$ cat src/rtl/vr16_instruction_encoder.sv
// vr16_instruction_encoder: packs decoded VR16 fields into 16-bit instruction
// words and writes them to program memory at an auto-incrementing address.
//
// Ports
//   clk, reset            clock (rising edge), asynchronous active-high reset
//   restart               sync pulse: pointer/count/flags cleared, back to RUN
//   in_valid / in_ready   field bundle handshake
//   in_opcode, in_rd, in_rs1, in_rs2, in_imm   decoded fields
//   mem_we, mem_addr, mem_wdata                registered memory write port
//   words_written         words written since reset/restart
//   halted, full          HALT written / last address written
//   err, err_code         sticky error flag and cause
//                         (01 imm overflow, 10 jump range, 11 full)
module vr16_instruction_encoder #(
  parameter int unsigned ADDR_W    = 8,
  parameter int unsigned MEM_DEPTH = 256
) (
  input  logic              clk,
  input  logic              reset,
  input  logic              restart,
  input  logic              in_valid,
  output logic              in_ready,
  input  logic [3:0]        in_opcode,
  input  logic [1:0]        in_rd,
  input  logic [1:0]        in_rs1,
  input  logic [1:0]        in_rs2,
  input  logic [11:0]       in_imm,
  output logic              mem_we,
  output logic [ADDR_W-1:0] mem_addr,
  output logic [15:0]       mem_wdata,
  output logic [ADDR_W:0]   words_written,
  output logic              halted,
  output logic              full,
  output logic              err,
  output logic [1:0]        err_code
);

  localparam logic [1:0] S_RUN    = 2'd0;
  localparam logic [1:0] S_HALTED = 2'd1;
  localparam logic [1:0] S_FULL   = 2'd2;
  localparam logic [1:0] S_ERROR  = 2'd3;

  localparam logic [1:0] E_NONE = 2'b00;
  localparam logic [1:0] E_IMM  = 2'b01;
  localparam logic [1:0] E_JUMP = 2'b10;
  localparam logic [1:0] E_FULL = 2'b11;

  localparam logic [3:0] OP_HALT = 4'hF;

  localparam logic [ADDR_W-1:0] LAST_ADDR  = ADDR_W'(MEM_DEPTH - 1);
  localparam logic [12:0]       DEPTH_13   = 13'(MEM_DEPTH);
  localparam logic [ADDR_W-1:0] PTR_ONE    = ADDR_W'(1);
  localparam logic [ADDR_W:0]   CNT_ONE    = (ADDR_W+1)'(1);

  logic [1:0]        state, state_nx;
  logic [ADDR_W-1:0] wptr, wptr_nx;
  logic [ADDR_W:0]   count_nx;
  logic              we_nx;
  logic [ADDR_W-1:0] addr_nx;
  logic [15:0]       wdata_nx;
  logic              halted_nx, full_nx, err_nx;
  logic [1:0]        code_nx;

  logic [15:0]       enc_c;
  logic [1:0]        field_err_c;

  // Only RUN accepts; restart overrides a same-cycle bundle.
  assign in_ready = ~reset & ~restart & (state == S_RUN);

  // Field packing and range check for the presented bundle.
  always_comb begin
    enc_c       = 16'h0000;
    field_err_c = E_NONE;
    case (in_opcode)
      4'h0, 4'h2, 4'h4, 4'h6, 4'hB, 4'hC, 4'hD, 4'hE:
        enc_c = {in_opcode, in_rd, in_rs1, in_rs2, 6'b000000};
      4'h1, 4'h3, 4'h5, 4'h7: begin
        enc_c = {in_opcode, in_rd, in_imm[9:0]};
        if (in_imm[11:10] != 2'b00) field_err_c = E_IMM;
      end
      4'h8: begin
        enc_c = {in_opcode, 2'b00, in_rd, in_imm[7:0]};
        if (in_imm[11:8] != 4'h0) field_err_c = E_IMM;
      end
      4'h9: begin
        enc_c = {in_opcode, in_imm};
        if ({1'b0, in_imm} >= DEPTH_13) field_err_c = E_JUMP;
      end
      4'hA:
        enc_c = {in_opcode, in_rd, 10'b0000000000};
      default:
        enc_c = {OP_HALT, 12'h000};
    endcase
  end

  // Next-state and next-output logic.
  always_comb begin
    state_nx  = state;
    wptr_nx   = wptr;
    count_nx  = words_written;
    we_nx     = 1'b0;
    addr_nx   = mem_addr;
    wdata_nx  = mem_wdata;
    halted_nx = halted;
    full_nx   = full;
    err_nx    = err;
    code_nx   = err_code;

    if (restart) begin
      state_nx  = S_RUN;
      wptr_nx   = '0;
      count_nx  = '0;
      halted_nx = 1'b0;
      full_nx   = 1'b0;
      err_nx    = 1'b0;
      code_nx   = E_NONE;
    end else begin
      case (state)
        S_RUN: begin
          if (in_valid) begin
            if (field_err_c != E_NONE) begin
              // Illegal bundle is consumed but never written.
              err_nx   = 1'b1;
              code_nx  = field_err_c;
              state_nx = S_ERROR;
            end else begin
              we_nx    = 1'b1;
              addr_nx  = wptr;
              wdata_nx = enc_c;
              count_nx = words_written + CNT_ONE;
              if (wptr == LAST_ADDR) begin
                full_nx  = 1'b1;
                state_nx = S_FULL;
              end else begin
                wptr_nx = wptr + PTR_ONE;
              end
              // HALT overrides FULL so a later bundle raises no error.
              if (in_opcode == OP_HALT) begin
                halted_nx = 1'b1;
                state_nx  = S_HALTED;
              end
            end
          end
        end
        S_FULL: begin
          if (in_valid) begin
            err_nx  = 1'b1;
            code_nx = E_FULL;
          end
        end
        default: ;
      endcase
    end
  end

  // State and output registers.
  always_ff @(posedge clk or posedge reset) begin
    if (reset) begin
      state         <= S_RUN;
      wptr          <= '0;
      words_written <= '0;
      mem_we        <= 1'b0;
      mem_addr      <= '0;
      mem_wdata     <= '0;
      halted        <= 1'b0;
      full          <= 1'b0;
      err           <= 1'b0;
      err_code      <= E_NONE;
    end else begin
      state         <= state_nx;
      wptr          <= wptr_nx;
      words_written <= count_nx;
      mem_we        <= we_nx;
      mem_addr      <= addr_nx;
      mem_wdata     <= wdata_nx;
      halted        <= halted_nx;
      full          <= full_nx;
      err           <= err_nx;
      err_code      <= code_nx;
    end
  end

endmodule
$ cat config.mk
export PLATFORM = asap7
export DESIGN_NAME = vr16_instruction_encoder
export DESIGN_NICKNAME = d
export VERILOG_FILES = /design/src/rtl/vr16_instruction_encoder.sv
export SDC_FILE = /design/constraint.sdc
export NUM_CORES = 1
export LEC_CHECK = 0
export BUFFER_PORTS_ARGS = -buffer_cell BUFx2_ASAP7_75t_R
export CELL_PAD_IN_SITES_DETAIL_PLACEMENT = 0
export CELL_PAD_IN_SITES_GLOBAL_PLACEMENT = 1
export CORE_ASPECT_RATIO = 0.7
export CORE_MARGIN = 0.5
export CORE_UTILIZATION = 40
export CORNER = TC
export DETAILED_ROUTE_END_ITERATION = 10
export PLACE_DENSITY_LB_ADDON = 0.2
export SLEW_MARGIN = 10
export SYNTH_ARGS = -nofsm -noshare
export SYNTH_HDL_FRONTEND = slang
export SYNTH_SLANG_ARGS = --single-unit
$ cat constraint.sdc
# times in ps, capacitances in fF
create_clock -name clk -period 342 [get_ports clk]
set_clock_uncertainty 5 [all_clocks]
set_input_delay 68.4 -clock clk [delete_from_list [all_inputs] [get_ports clk]]
set_output_delay 68.4 -clock clk [all_outputs]
set_load 2 [all_outputs]
* Word level (Yosys, flattened, before mapping)
Index checks and enable logic that the tools add are counted.
W data, S select, Z words.
** Storage, ports and cells
- Register bits after elaboration :: 49
- Bits in latches :: 0
- Memory bits (writable) :: 0
- Word-level logic and storage cells :: 104
- Memories :: 0
- Bits in read-only memories :: 0
- Input bits :: 26
- Output and inout bits :: 40
** Operators by class
- Magnitude comparators :: 1
- Divide/modulo/power cells :: 0
- Shift-type cells :: 0
- Bitwise gates (word level) :: 5
- Muxes and demuxes :: 44
- Eq/ne operators :: 22
- $mul :: 0
- Reductions and logical operators :: 20
- $add $sub $neg :: 2
** Operator list (count)
- $pmux W16 S5 :: 1
- $mux W8 :: 5
- $mux W9 :: 4
- $eq A4 B4 Y1 const B :: 8
- $mux W2 :: 11
- $mux W1 :: 20
- $reduce_and A4 Y1 :: 5
- $eq A4 B3 Y1 const B :: 4
- $ge A12 B9 Y1 const B :: 1
- $reduce_bool A2 Y1 :: 6
- $add A9 B1 Y9 const B :: 1
- $add A8 B1 Y8 const B :: 1
- $eq A4 B2 Y1 const B :: 2
- $eq A8 B8 Y1 const B :: 1
- $reduce_bool A4 Y1 :: 2
- $reduce_or A8 Y1 :: 1
- $ne A3 B3 Y1 const B :: 2
- $pmux W2 S3 :: 1
- $reduce_and A3 Y1 :: 2
- $eq A4 B1 Y1 const B :: 1
- $logic_not A4 Y1 :: 1
- $ne A2 B2 Y1 const B :: 2
- $pmux W2 S2 :: 1
- $reduce_or A4 Y1 :: 1
- 7 further kinds :: 10

* Logic depth before layout (Yosys ltp)
Gate-level depths: netlist (run 1).
- Word-level depth :: 8
- Mapped depth :: 9
- Mapped depth without buffers :: 6

* Worst setup path after synthesis (run 1)
OpenSTA, ideal clock, no wires.
- Kind :: input -> output
- Start point :: input reset
- End point :: output in_ready
- Arrival time :: 276.4 ps
- Path buffers :: 0
- Required time :: 268.6 ps
- Slack :: -7.8 ps
- Cell stages on the path :: 2
- Cell sequence :: INVx1 -> AND4x1
** Between the ends
- Longest elaborated chain between the ends :: 3
** Ends and longest elaborated chain
- start: declaration :: line 19 : input logic reset,
- $not A1 Y1 :: line 68 : assign in_ready = ~reset & ~restart & (state == S_RUN);
- $and A1 B1 Y1 (2 in a row) :: line 68
- end: declaration :: line 22 : output logic in_ready,
No other way between the ends.

* Final worst setup path (run 1)
- Start point :: register state[0]
- End point :: register mem_wdata[1]
** Between the ends
- Longest elaborated chain between the ends :: 2
** Ends and longest elaborated chain
- start: declaration :: line 55 : logic [1:0] state, state_nx;
- start signal: assignment :: line 170 : state <= state_nx;
- $logic_not A2 Y1 :: line 118 : case (state)
- $reduce_and A4 Y1 (no line)
- end signal: assignment :: line 175 : mem_wdata <= wdata_nx;
- end: declaration :: line 30 : output logic [15:0] mem_wdata,
No other way between the ends.
A chain may end at the register's enable or synchronous reset.

==> run summary, run 1 <==
Final number of hold-violating endpoints - 0
Cell taking the most area after synthesis - DFFASRHQNx1
Fillers - 564
Share of the synthesized area in the top cell type - 45.5%
Critical Path AT - 321 ps
DRT Pass-1 Iters - 4
IO Count - 66
Most frequent cells in the layout - 67 x BUFx2, 54 x INVx1, 49 x DFFASRHQNx1, 49 x TIEHIx1, 25 x OA21x2
Sequential share of power - 41.9%
Fin. max-slew vios - 0
Area growth syn-to-layout - 21.3%
CTS tree - built
Crit path kind - flip-flop to flip-flop
Logic pwr share - 34.9%
Post-CTS Repair Setup Buffers - 0
End of the worst hold path - halted
Worst-Skew Late Latency - 58 ps
Die Y - 9.45 um
Period minus WS final - 285 ps
Clk slew on worst S/H paths - 27 ps
First-pass GRT wire length - 1370 um
Die W - 13.1 um
Startpoint types - flip-flop
Power Density - 7630 nW/um^2
DRC viols - 0
Diodes inserted - 0
Wire per inst - 1.85 um
RR Startpoint - state[0]
Ys Warns - 1
Share of cells above drive strength 1 - 32.8%
Depth of the most critical reg-to-reg path - 4
H-tree level count - 2
Clock power frac - 23.1%
Die footprint - 123 um^2
RSZ-0062 raised after global routing - no
Fin Setup TNS - 0 ps
Switch Pwr - 134 uW
Hold Buf Count CTS - 0
Post-synthesis cell area - 40.8 um^2
CP Capture Type - flip-flop
Root Driver - BUFx4
Final period utilization - 83.2%
CP max FO - 11
Core area - 100 um^2
Max-cap violations - 0
ANT nets after route - 0
Slew headroom - 51.7%
Drt via density - 6.74
Max rail drop VDD - 1840 uV
Hold Crit Class - input pin to flip-flop
Sw Share - 35.5%
CTS max path bufs - 2
P_int - 243 uW
Mean Syn Cell Area - 0.138 um^2
FP Rows - 31
Iteration-0 DRC Markers - 61
Commonest non-fill, non-tap cell in the layout - BUFx2
Largest net degree at the start of global routing - 50
Static leakage - 0.0333 uW
Slew @ Worst Pin - 154 ps
Hold slack - 33.9 ps
GRT Total Usage - 8.87%
Setup violators final - 0
Cell count of the worst hold path - 2
Hold path startpoint - restart
GP Congestion - 0.534
Initial core utilization - 40.6%
Remaining Overflow, GRT - 0
Routed vias - 3,175
Vias in the first global route - 2,868
Cell variety after synth - 29
Seq/Total Area, Yosys - 45.5%
Fmax - 3.51 GHz
R2R Path End - mem_wdata[1]
Layout net count - 434
Placed insts - 463
Outcome - complete, no violations
Routed WL - 870 um
Setup slack after layout - 57.3 ps
Req. time, crit path - 378 ps
Number of CTS-inserted buffers - 5
Post-DP HPWL - 626 um
Mapped Cells - 296
Worst slack at placement - 28.9 ps
Port-buffer cells - 65
Post-CTS sizing - 0
Flop2flop setup slack - 57 ps
Final Non-Filler Cells - 471
Most area-consuming cells after synthesis - DFFASRHQNx1 46%, OA21x2 6.3%, INVx1 5.9%, OR4x1 5.3%, AO21x1 4.5%
Synth Register Bits - 49
Clock sinks - 49
-- kinds of logic after synthesis --
logic type | count (synthesis) | synth area share, %
AO/OA/AOI/OAI | 74 | 20.7
buffers and inverters | 77 | 10.9
flip-flops | 49 | 45.5
other | 1 | 0.107
AND/OR/NAND/NOR | 95 | 22.7
-- registers in the layout, indices dropped and copies added (netlist names) --
register and count:
mem_we 1, state 2, halted 1, mem_addr 8
words_written 9, full 1, err_code 2, wptr 8
err 1, mem_wdata 16
-- how the worst max path moves through the flow --
stage,from,end,slack [ps],depth (start not counted)
floorplan,in_opcode[3],mem_addr[0],42,9
global placement,in_opcode[1],mem_wdata[10],34,7
finish,state[0],mem_wdata[1],57,4
global route,state[0],mem_wdata[1],50,4
CTS,state[0],mem_wdata[1],60,4
detailed placement,in_opcode[2],mem_wdata[10],29,7
-- Yosys cell counts, drive strengths merged --
cell and instances:
AND2 6, AOI21 5, AND4 7, OR3 9, AND3 16, OR2 2, OR4 21, AO21 21
NOR2 13, DFFASRHQN 49, OA31 2, NAND3 2, OR5 2, TIEHI 1, AO32 7, NAND2 6
AND5 11, OA21 25, INV 57, OA211 5, BUF 20, OAI21 4, AO31 5
-- layer usage --
layer	GRT usage, %	wire (um)	part of all wire (%)
M7	0	0	0
M6	0	0	0
M5	1.86	25	2.9
M4	2.81	70	8.0
M3	15.8	382	44
M2	23.2	393	45
-- through the flow --
step                      total power, uW  utilization, %  cell area, um^2
after floorplan                       256               -             42.9
after global placement                293            48.5             48.7
after detailed placement              294            48.5             48.7
after CTS                             380            49.3             49.5
after global routing                  392            49.3             49.5
final                                 377            49.3             49.5
-- cell type report --
| class | instances | area [um^2] | area share, % |
|---|---|---|---|
| inverter | 57 | 2.58 | 5.22 |
| tap | 62 | 1.81 | 3.66 |
| tie | 49 | 2.14 | 4.33 |
| clock buffer | 7 | 0.656 | 1.33 |
| clock inverter | 1 | 0.0875 | 0.177 |
| timing repair buffer | 77 | 5.90 | 11.9 |
| sequential | 49 | 18.6 | 37.6 |
| multi-input combinational | 169 | 17.7 | 35.8 |
-- worst max-delay path, stage by stage, from the launching register on --
cell and delay [ps]:
DFFASRHQNx1 83, AND3x1 68, BUFx3 44, AND5x1 45, AO21x1 19
-- power by group through the flow --
stage | combinational, uW | sequential [uW] | clock (uW)
after floorplan | 95.1 | 161 | 0
after global placement | 131 | 162 | 0
after detailed placement | 132 | 162 | 0
after CTS | 132 | 158 | 89.2
after global routing | 139 | 159 | 94.3
final | 132 | 158 | 87.3
(Power assumes the default switching activity.)
==> run 2, diff against run 1 <==
==> constraint.sdc (replaced) <==
# times in ps, capacitances in fF
create_clock -name clk -period 260 [get_ports clk]
set_clock_uncertainty 5 [all_clocks]
set_input_delay 52 -clock clk [delete_from_list [all_inputs] [get_ports clk]]
set_output_delay 52 -clock clk [all_outputs]
set_load 2 [all_outputs]
==> run 2 against run 1 <==
Power up 35%. Combinational power up 40%. Final area up 5.5%. Critical path depth down 2. Die area unchanged. Cell count up 5.3%. Register-to-register slack worse by 49 ps. Largest power group unchanged. Highest routed layer unchanged.
==> run summary, run 2 (synthesis gave the netlist of run 1 again) <==
Root Driver - BUFx4
Worst slack at placement - -6.60 ps (-35.5 ps)
R2R Path End - mem_wdata[12]
Depth of the most critical reg-to-reg path - 5 (+1)
Startpoint types - flip-flop
CTS tree - built
Area growth syn-to-layout - 28.0%
ANT nets after route - 0 (unchanged)
Number of CTS-inserted buffers - 5 (unchanged)
Slew @ Worst Pin - 163 ps (+8.12 ps)
Clk slew on worst S/H paths - 26 ps (about the same)
Layout net count - 461 (+6.2%)
Hold slack - 22.4 ps (-11.5 ps)
Hold Crit Class - input pin to flip-flop
Iteration-0 DRC Markers - 99 (+62%)
Crit path buf inv count - 1 (unchanged)
Logic pwr share - 36.2% (+1.3 points)
Worst-Skew Late Latency - 57 ps (about the same)
FP Rows - 31 (unchanged)
Port-buffer cells - 65 (unchanged)
M2 wire length - 376 um (-4.3%)
Clock power frac - 23.3% (+0.2 points)
Routed WL - 858 um (-1.4%)
Reg area - 18.6 um^2 (unchanged)
Die footprint - 123 um^2 (unchanged)
DRC viols - 0 (unchanged)
CTS max path bufs - 2 (unchanged)
CP max stage cell - DFFASRHQNx1
Drt via density - 6.56 (-2.7%)
Flop2flop setup slack - 8 ps (-49 ps)
Fmax - 3.94 GHz
Diodes inserted - 0 (unchanged)
H-tree level count - 2 (unchanged)
Vias in the first global route - 3,046 (+6.2%)
Slew headroom - 49.2% (-2.5 points)
Fillers - 612 (+8.5%)
Largest net degree at the start of global routing - 50 (unchanged)
Max rail drop VDD - 2410 uV (+31%)
Wire per inst - 1.73 um (-6.4%)
Routed vias - 3,253 (+2.5%)
Wire length on M3 - 381 um (-0.26%)
WP depth - 2 (-2)
Outcome - complete, no violations
Top Registers - mem_wdata (16), words_written (9)
Final period utilization - 97.6%
RSZ-0062 raised after global routing - yes
Die Y - 9.45 um (unchanged)
Core area - 100 um^2 (unchanged)
CP Capture Type - output port
Area of the multi-input gates - 17.8 um^2 (+0.66%)
Setup violators final - 0 (unchanged)
GRT Total Usage - 9.03% (+0.16 points)
Final number of hold-violating endpoints - 0 (unchanged)
Share of cells above drive strength 1 - 36.9% (+4.1 points)
Initial core utilization - 40.6% (unchanged)
Commonest non-fill, non-tap cell in the layout - BUFx2
Worst setup startpoint - state[1]
Most frequent cells in the layout - 64 x BUFx2, 54 x INVx1, 49 x DFFASRHQNx1, 49 x TIEHIx1, 34 x BUFx3
Clock sinks - 49 (unchanged)
First-pass GRT wire length - 1410 um (+3.2%)
CP max FO - 6 (-5)
Critical path cell sequence - AND4x1 > BUFx3
Post-DP HPWL - 645 um (+3.1%)
Crit path kind - flip-flop to output port
Fin. max-slew vios - 0 (unchanged)
IO Count - 66 (unchanged)
M4 WL - 75 um (+7.1%)
Max FFs per register - 16 (unchanged)
GP Congestion - 0.511 (-4.3%)
Switch Pwr - 175 uW (+31%)
Critical Path AT - 197 ps (-124 ps)
Crit path to - in_ready
Remaining Overflow, GRT - 0 (unchanged)
Max-cap violations - 0 (unchanged)
Biggest register - mem_wdata
Die W - 13.1 um (unchanged)
Total power - 511 uW (+35%)
Static leakage - 0.0384 uW (+15%)
RR Startpoint - state[1]
Power Density - 9780 nW/um^2 (+28%)
Setup slack after layout - 6.36 ps (-51.0 ps)
Req. time, crit path - 203 ps (-175 ps)
Max stage delay on crit path - 81 ps (-3 ps)
DRT Pass-1 Iters - 2 (-2)
Sw Share - 34.3% (-1.2 points)
Period minus WS final - 254 ps
P_int - 335 uW (+38%)
Sequential share of power - 40.5% (-1.4 points)
Delay-heaviest family, CP - flip-flops
==> run 2: changes by cell type in the layout (fill, tap and decap cells not counted), sizes merged <==
cell | previous run | this run
BUF | 84 | 110
INV | 58 | 57
==> run 2: repair_timing <==
item	CTS	global route
hold buffers	0	0
gates resized for setup	0	2
endpoints found under the setup margin	0	16
setup buffers	0	1
==> run 2: power by group through the flow <==
stage / combinational [uW] / sequential [uW] / clock [uW]
final: 185 / 207 / 119
after detailed placement: 185 / 212 / 0
after global routing: 196 / 208 / 126
after global placement: 185 / 212 / 0
after CTS: 186 / 207 / 120
after floorplan: 126 / 212 / 0
==> run 2: worst min path at each step <==
stage,startpoint,end,slack (ps),cells past startpoint
6_report,in_imm[2],mem_wdata[2],22,3
5_1_grt,in_imm[0],mem_wdata[0],20,3
4_1_cts,in_imm[2],mem_wdata[2],22,3
3_5_place_dp,halted,halted,54,1
3_3_place_gp,err,err,54,1
2_1_floorplan,halted,halted,51,1
==> run 2: layout make-up <==
type	instances	area share (%)
clock buffer	6	1.37
inverter	57	5.00
multi-input combinational	169	34.1
sequential	49	35.6
tap	62	3.46
tie	49	4.11
timing repair buffer	104	16.3
==> run 2: worst min-delay path: cells and delay by family <==
| family | cells | cell delay (ps) |
|---|---|---|
| compound gates | 1 | 17 |
| simple gates | 1 | 18 |
| buf+inv | 1 | 15 |
==> run 2: per-stage QoR <==
step	utilization [%]	instance area [um^2]	cells	setup TNS, ps
after CTS	51.9	52.1	495	0
after global routing	52.0	52.2	496	-22.3
after global placement	51.2	51.4	489	-74.5
after detailed placement	51.2	51.4	489	-99.7
final	52.0	52.2	496	0
after floorplan	-	43.2	344	-146
==> run 2: per-layer routing <==
metal | vias up | GRT usage (%) | share of wire (%)
M1 | 1258 | - | -
M4 | 45 | 2.62 | 8.7
M7 | - | 0 | 0
M5 | 0 | 2.00 | 2.9
M2 | 1766 | 23.5 | 44
M3 | 184 | 16.3 | 44
M6 | 0 | 0 | 0
==> run 3, diff against run 2 <==
--- a/config.mk
+++ b/config.mk
@@ -5,7 +5,7 @@
 export SDC_FILE = /design/constraint.sdc
 export NUM_CORES = 1
 export LEC_CHECK = 0
-export BUFFER_PORTS_ARGS = -buffer_cell BUFx2_ASAP7_75t_R
+export BUFFER_PORTS_ARGS = -buffer_cell BUFx3_ASAP7_75t_R
 export CELL_PAD_IN_SITES_DETAIL_PLACEMENT = 0
 export CELL_PAD_IN_SITES_GLOBAL_PLACEMENT = 1
 export CORE_ASPECT_RATIO = 0.7
==> run 3 against run 2 <==
Combinational power is 6% higher. Wire length rose by 1.4%. Count of clock-buffer cells in the layout is the same. Final area is 1.4% higher. Sequential power hardly changed. Core utilization increased by 0.74 points. Via count is 0.15% higher. Clock power is 6% higher. Cell count shrank 0.20%. Global-route usage hardly changed.
==> run summary, run 3 (synthesis gave the netlist of run 1 again) <==
Outcome - complete, no violations
Crit path kind - flip-flop to output port
Hold path startpoint - in_imm[3]
Most frequent cells in the layout - 96 x BUFx3, 54 x INVx1, 49 x DFFASRHQNx1, 49 x TIEHIx1, 25 x OA21x2
Clock sinks - 49 (unchanged)
Commonest non-fill, non-tap cell in the layout - BUFx3
Final number of hold-violating endpoints - 0 (unchanged)
Die footprint - 123 um^2 (unchanged)
Max stage delay on crit path - 81 ps (about the same)
Total power - 530 uW (+3.7%)
Vias in the first global route - 3,013 (-1.1%)
Area growth syn-to-layout - 29.8%
Remaining Overflow, GRT - 0 (unchanged)
Clk slew on worst S/H paths - 30 ps (+4 ps)
GP Congestion - 0.529 (+3.6%)
Routed vias - 3,258 (+0.15%)
M4 WL - 86 um (+15%)
Power Density - 10,000 nW/um^2 (+2.3%)
Max rail drop VDD - 2300 uV (-4.7%)
Placed insts - 487 (-0.41%)
GRT Total Usage - 9.02% (-0.016 points)
Die W - 13.1 um (unchanged)
Post-CTS Repair Setup Buffers - 0 (unchanged)
First-pass GRT wire length - 1410 um (about the same)
Delay-heaviest family, CP - flip-flops
Depth of the most critical reg-to-reg path - 5 (unchanged)
Critical Path AT - 197 ps (about the same)
Share of cells above drive strength 1 - 36.7% (-0.15 points)
Max FFs per register - 16 (unchanged)
Final period utilization - 97.7% (+0.13 points)
Layout net count - 458 (-0.65%)
RSZ-0062 raised after global routing - yes
Setup violators final - 0 (unchanged)
Root Driver - BUFx4
Final Non-Filler Cells - 495 (-0.20%)
Crit path to - in_ready
Hold Crit Class - input pin to flip-flop
Number of CTS-inserted buffers - 5 (unchanged)
Wire per inst - 1.76 um (+1.6%)
WP depth - 2 (unchanged)
Largest net degree at the start of global routing - 50 (unchanged)
Fin util - 52.7% (+0.74 points)
RR Startpoint - wptr[0]
Worst-Skew Late Latency - 58 ps (about the same)
Top Registers - mem_wdata (16), words_written (9)
Biggest register - mem_wdata
Die Y - 9.45 um (unchanged)
M2 wire length - 374 um (-0.53%)
DRT Pass-1 Iters - 4 (+2)
Slew headroom - 47.8% (-1.4 points)
Hold slack - 17.9 ps (-4.50 ps)
ANT nets after route - 0 (unchanged)
Flop2flop setup slack - 6 ps (-2 ps)
Core area - 100 um^2 (unchanged)
CP max FO - 6 (unchanged)
Crit path buf inv count - 1 (unchanged)
Routed WL - 870 um (+1.4%)
R2R Path End - wptr[3]
Fin. max-slew vios - 0 (unchanged)
Port-buffer cells - 65 (unchanged)
FP Rows - 31 (unchanged)
CTS max path bufs - 2 (unchanged)
Post-DP HPWL - 657 um (+1.9%)
H-tree level count - 2 (unchanged)
Slew @ Worst Pin - 167 ps (+4.49 ps)
IO Count - 66 (unchanged)
Static leakage - 0.0406 uW (+5.8%)
Worst setup startpoint - state[1]
Fillers - 565 (-7.7%)
DRC viols - 0 (unchanged)
Fmax - 3.94 GHz (-0.13%)
Startpoint types - flip-flop
Req. time, crit path - 203 ps (about the same)
Drt via density - 6.58 (+0.36%)
Iteration-0 DRC Markers - 101 (+2.0%)
CTS tree - built
Critical path cell sequence - AND4x1 > BUFx3
CP Capture Type - output port
Wire length on M3 - 381 um (unchanged)
Max-cap violations - 0 (unchanged)
Period minus WS final - 254 ps (+0.326 ps)
Diodes inserted - 0 (unchanged)
CP max stage cell - DFFASRHQNx1
Initial core utilization - 40.6% (unchanged)
==> run 3: layer usage <==
layer / vias to the layer above / track usage [%] / share of wire [%]
M1: 1254 / - / -
M2: 1749 / 23.4 / 43
M3: 208 / 16.0 / 44
M4: 47 / 2.72 / 9.9
M5: 0 / 2.31 / 3.3
M6: 0 / 0 / 0
M7: - / 0 / 0
==> run 3: worst min path at each step <==
stage	cells after the start	slack (ps)	to
detailed placement	1	55	halted
CTS	3	17	mem_wdata[4]
global placement	1	53	err
global route	3	18	mem_wdata[5]
floorplan	1	51	halted
finish	3	18	mem_wdata[3]
==> run 3: layout make-up <==
class	count	area, um^2	share of cell area [%]
Tie cell	49	2.14	4.05
Tap cell	62	1.81	3.42
Clock buffer	6	0.685	1.29
Multi-Input combinational cell	169	17.8	33.7
Inverter	57	2.61	4.93
Sequential cell	49	18.6	35.1
Clock inverter	2	0.160	0.303
Timing Repair Buffer	101	9.13	17.2
==> run 3: through the flow <==
step | TNS [ps] | setup WS [ps] | instance area, um^2
2_1_floorplan | -146 | -15.3 | 43.2
3_3_place_gp | -1.23 | -0.328 | 52.1
3_5_place_dp | -14.4 | -1.36 | 52.1
4_1_cts | 0 | 0.688 | 52.9
5_1_grt | -0.103 | -0.103 | 52.9
6_report | 0 | 6.03 | 52.9
==> run 3: tightest hold or removal path: cells and delay by family <==
kind,cells,cell delay (ps)
AO/OA/AOI/OAI,1,17
AND/OR/NAND/NOR,1,18
buffers and inverters,1,13
==> run 3: where the power goes <==
group / switching, uW / total, uW / internal, uW
logic: 98.5 / 197 / 98.5
registers: 10.1 / 207 / 197
clock network: 74.5 / 126 / 51.4
total: 183 / 530 / 347
==> run 3: timing repair <==
action | 4_1_cts | 5_1_grt
endpoints found under the setup margin | 0 | 15
hold buffers | 0 | 0
gates resized for setup | 0 | 1
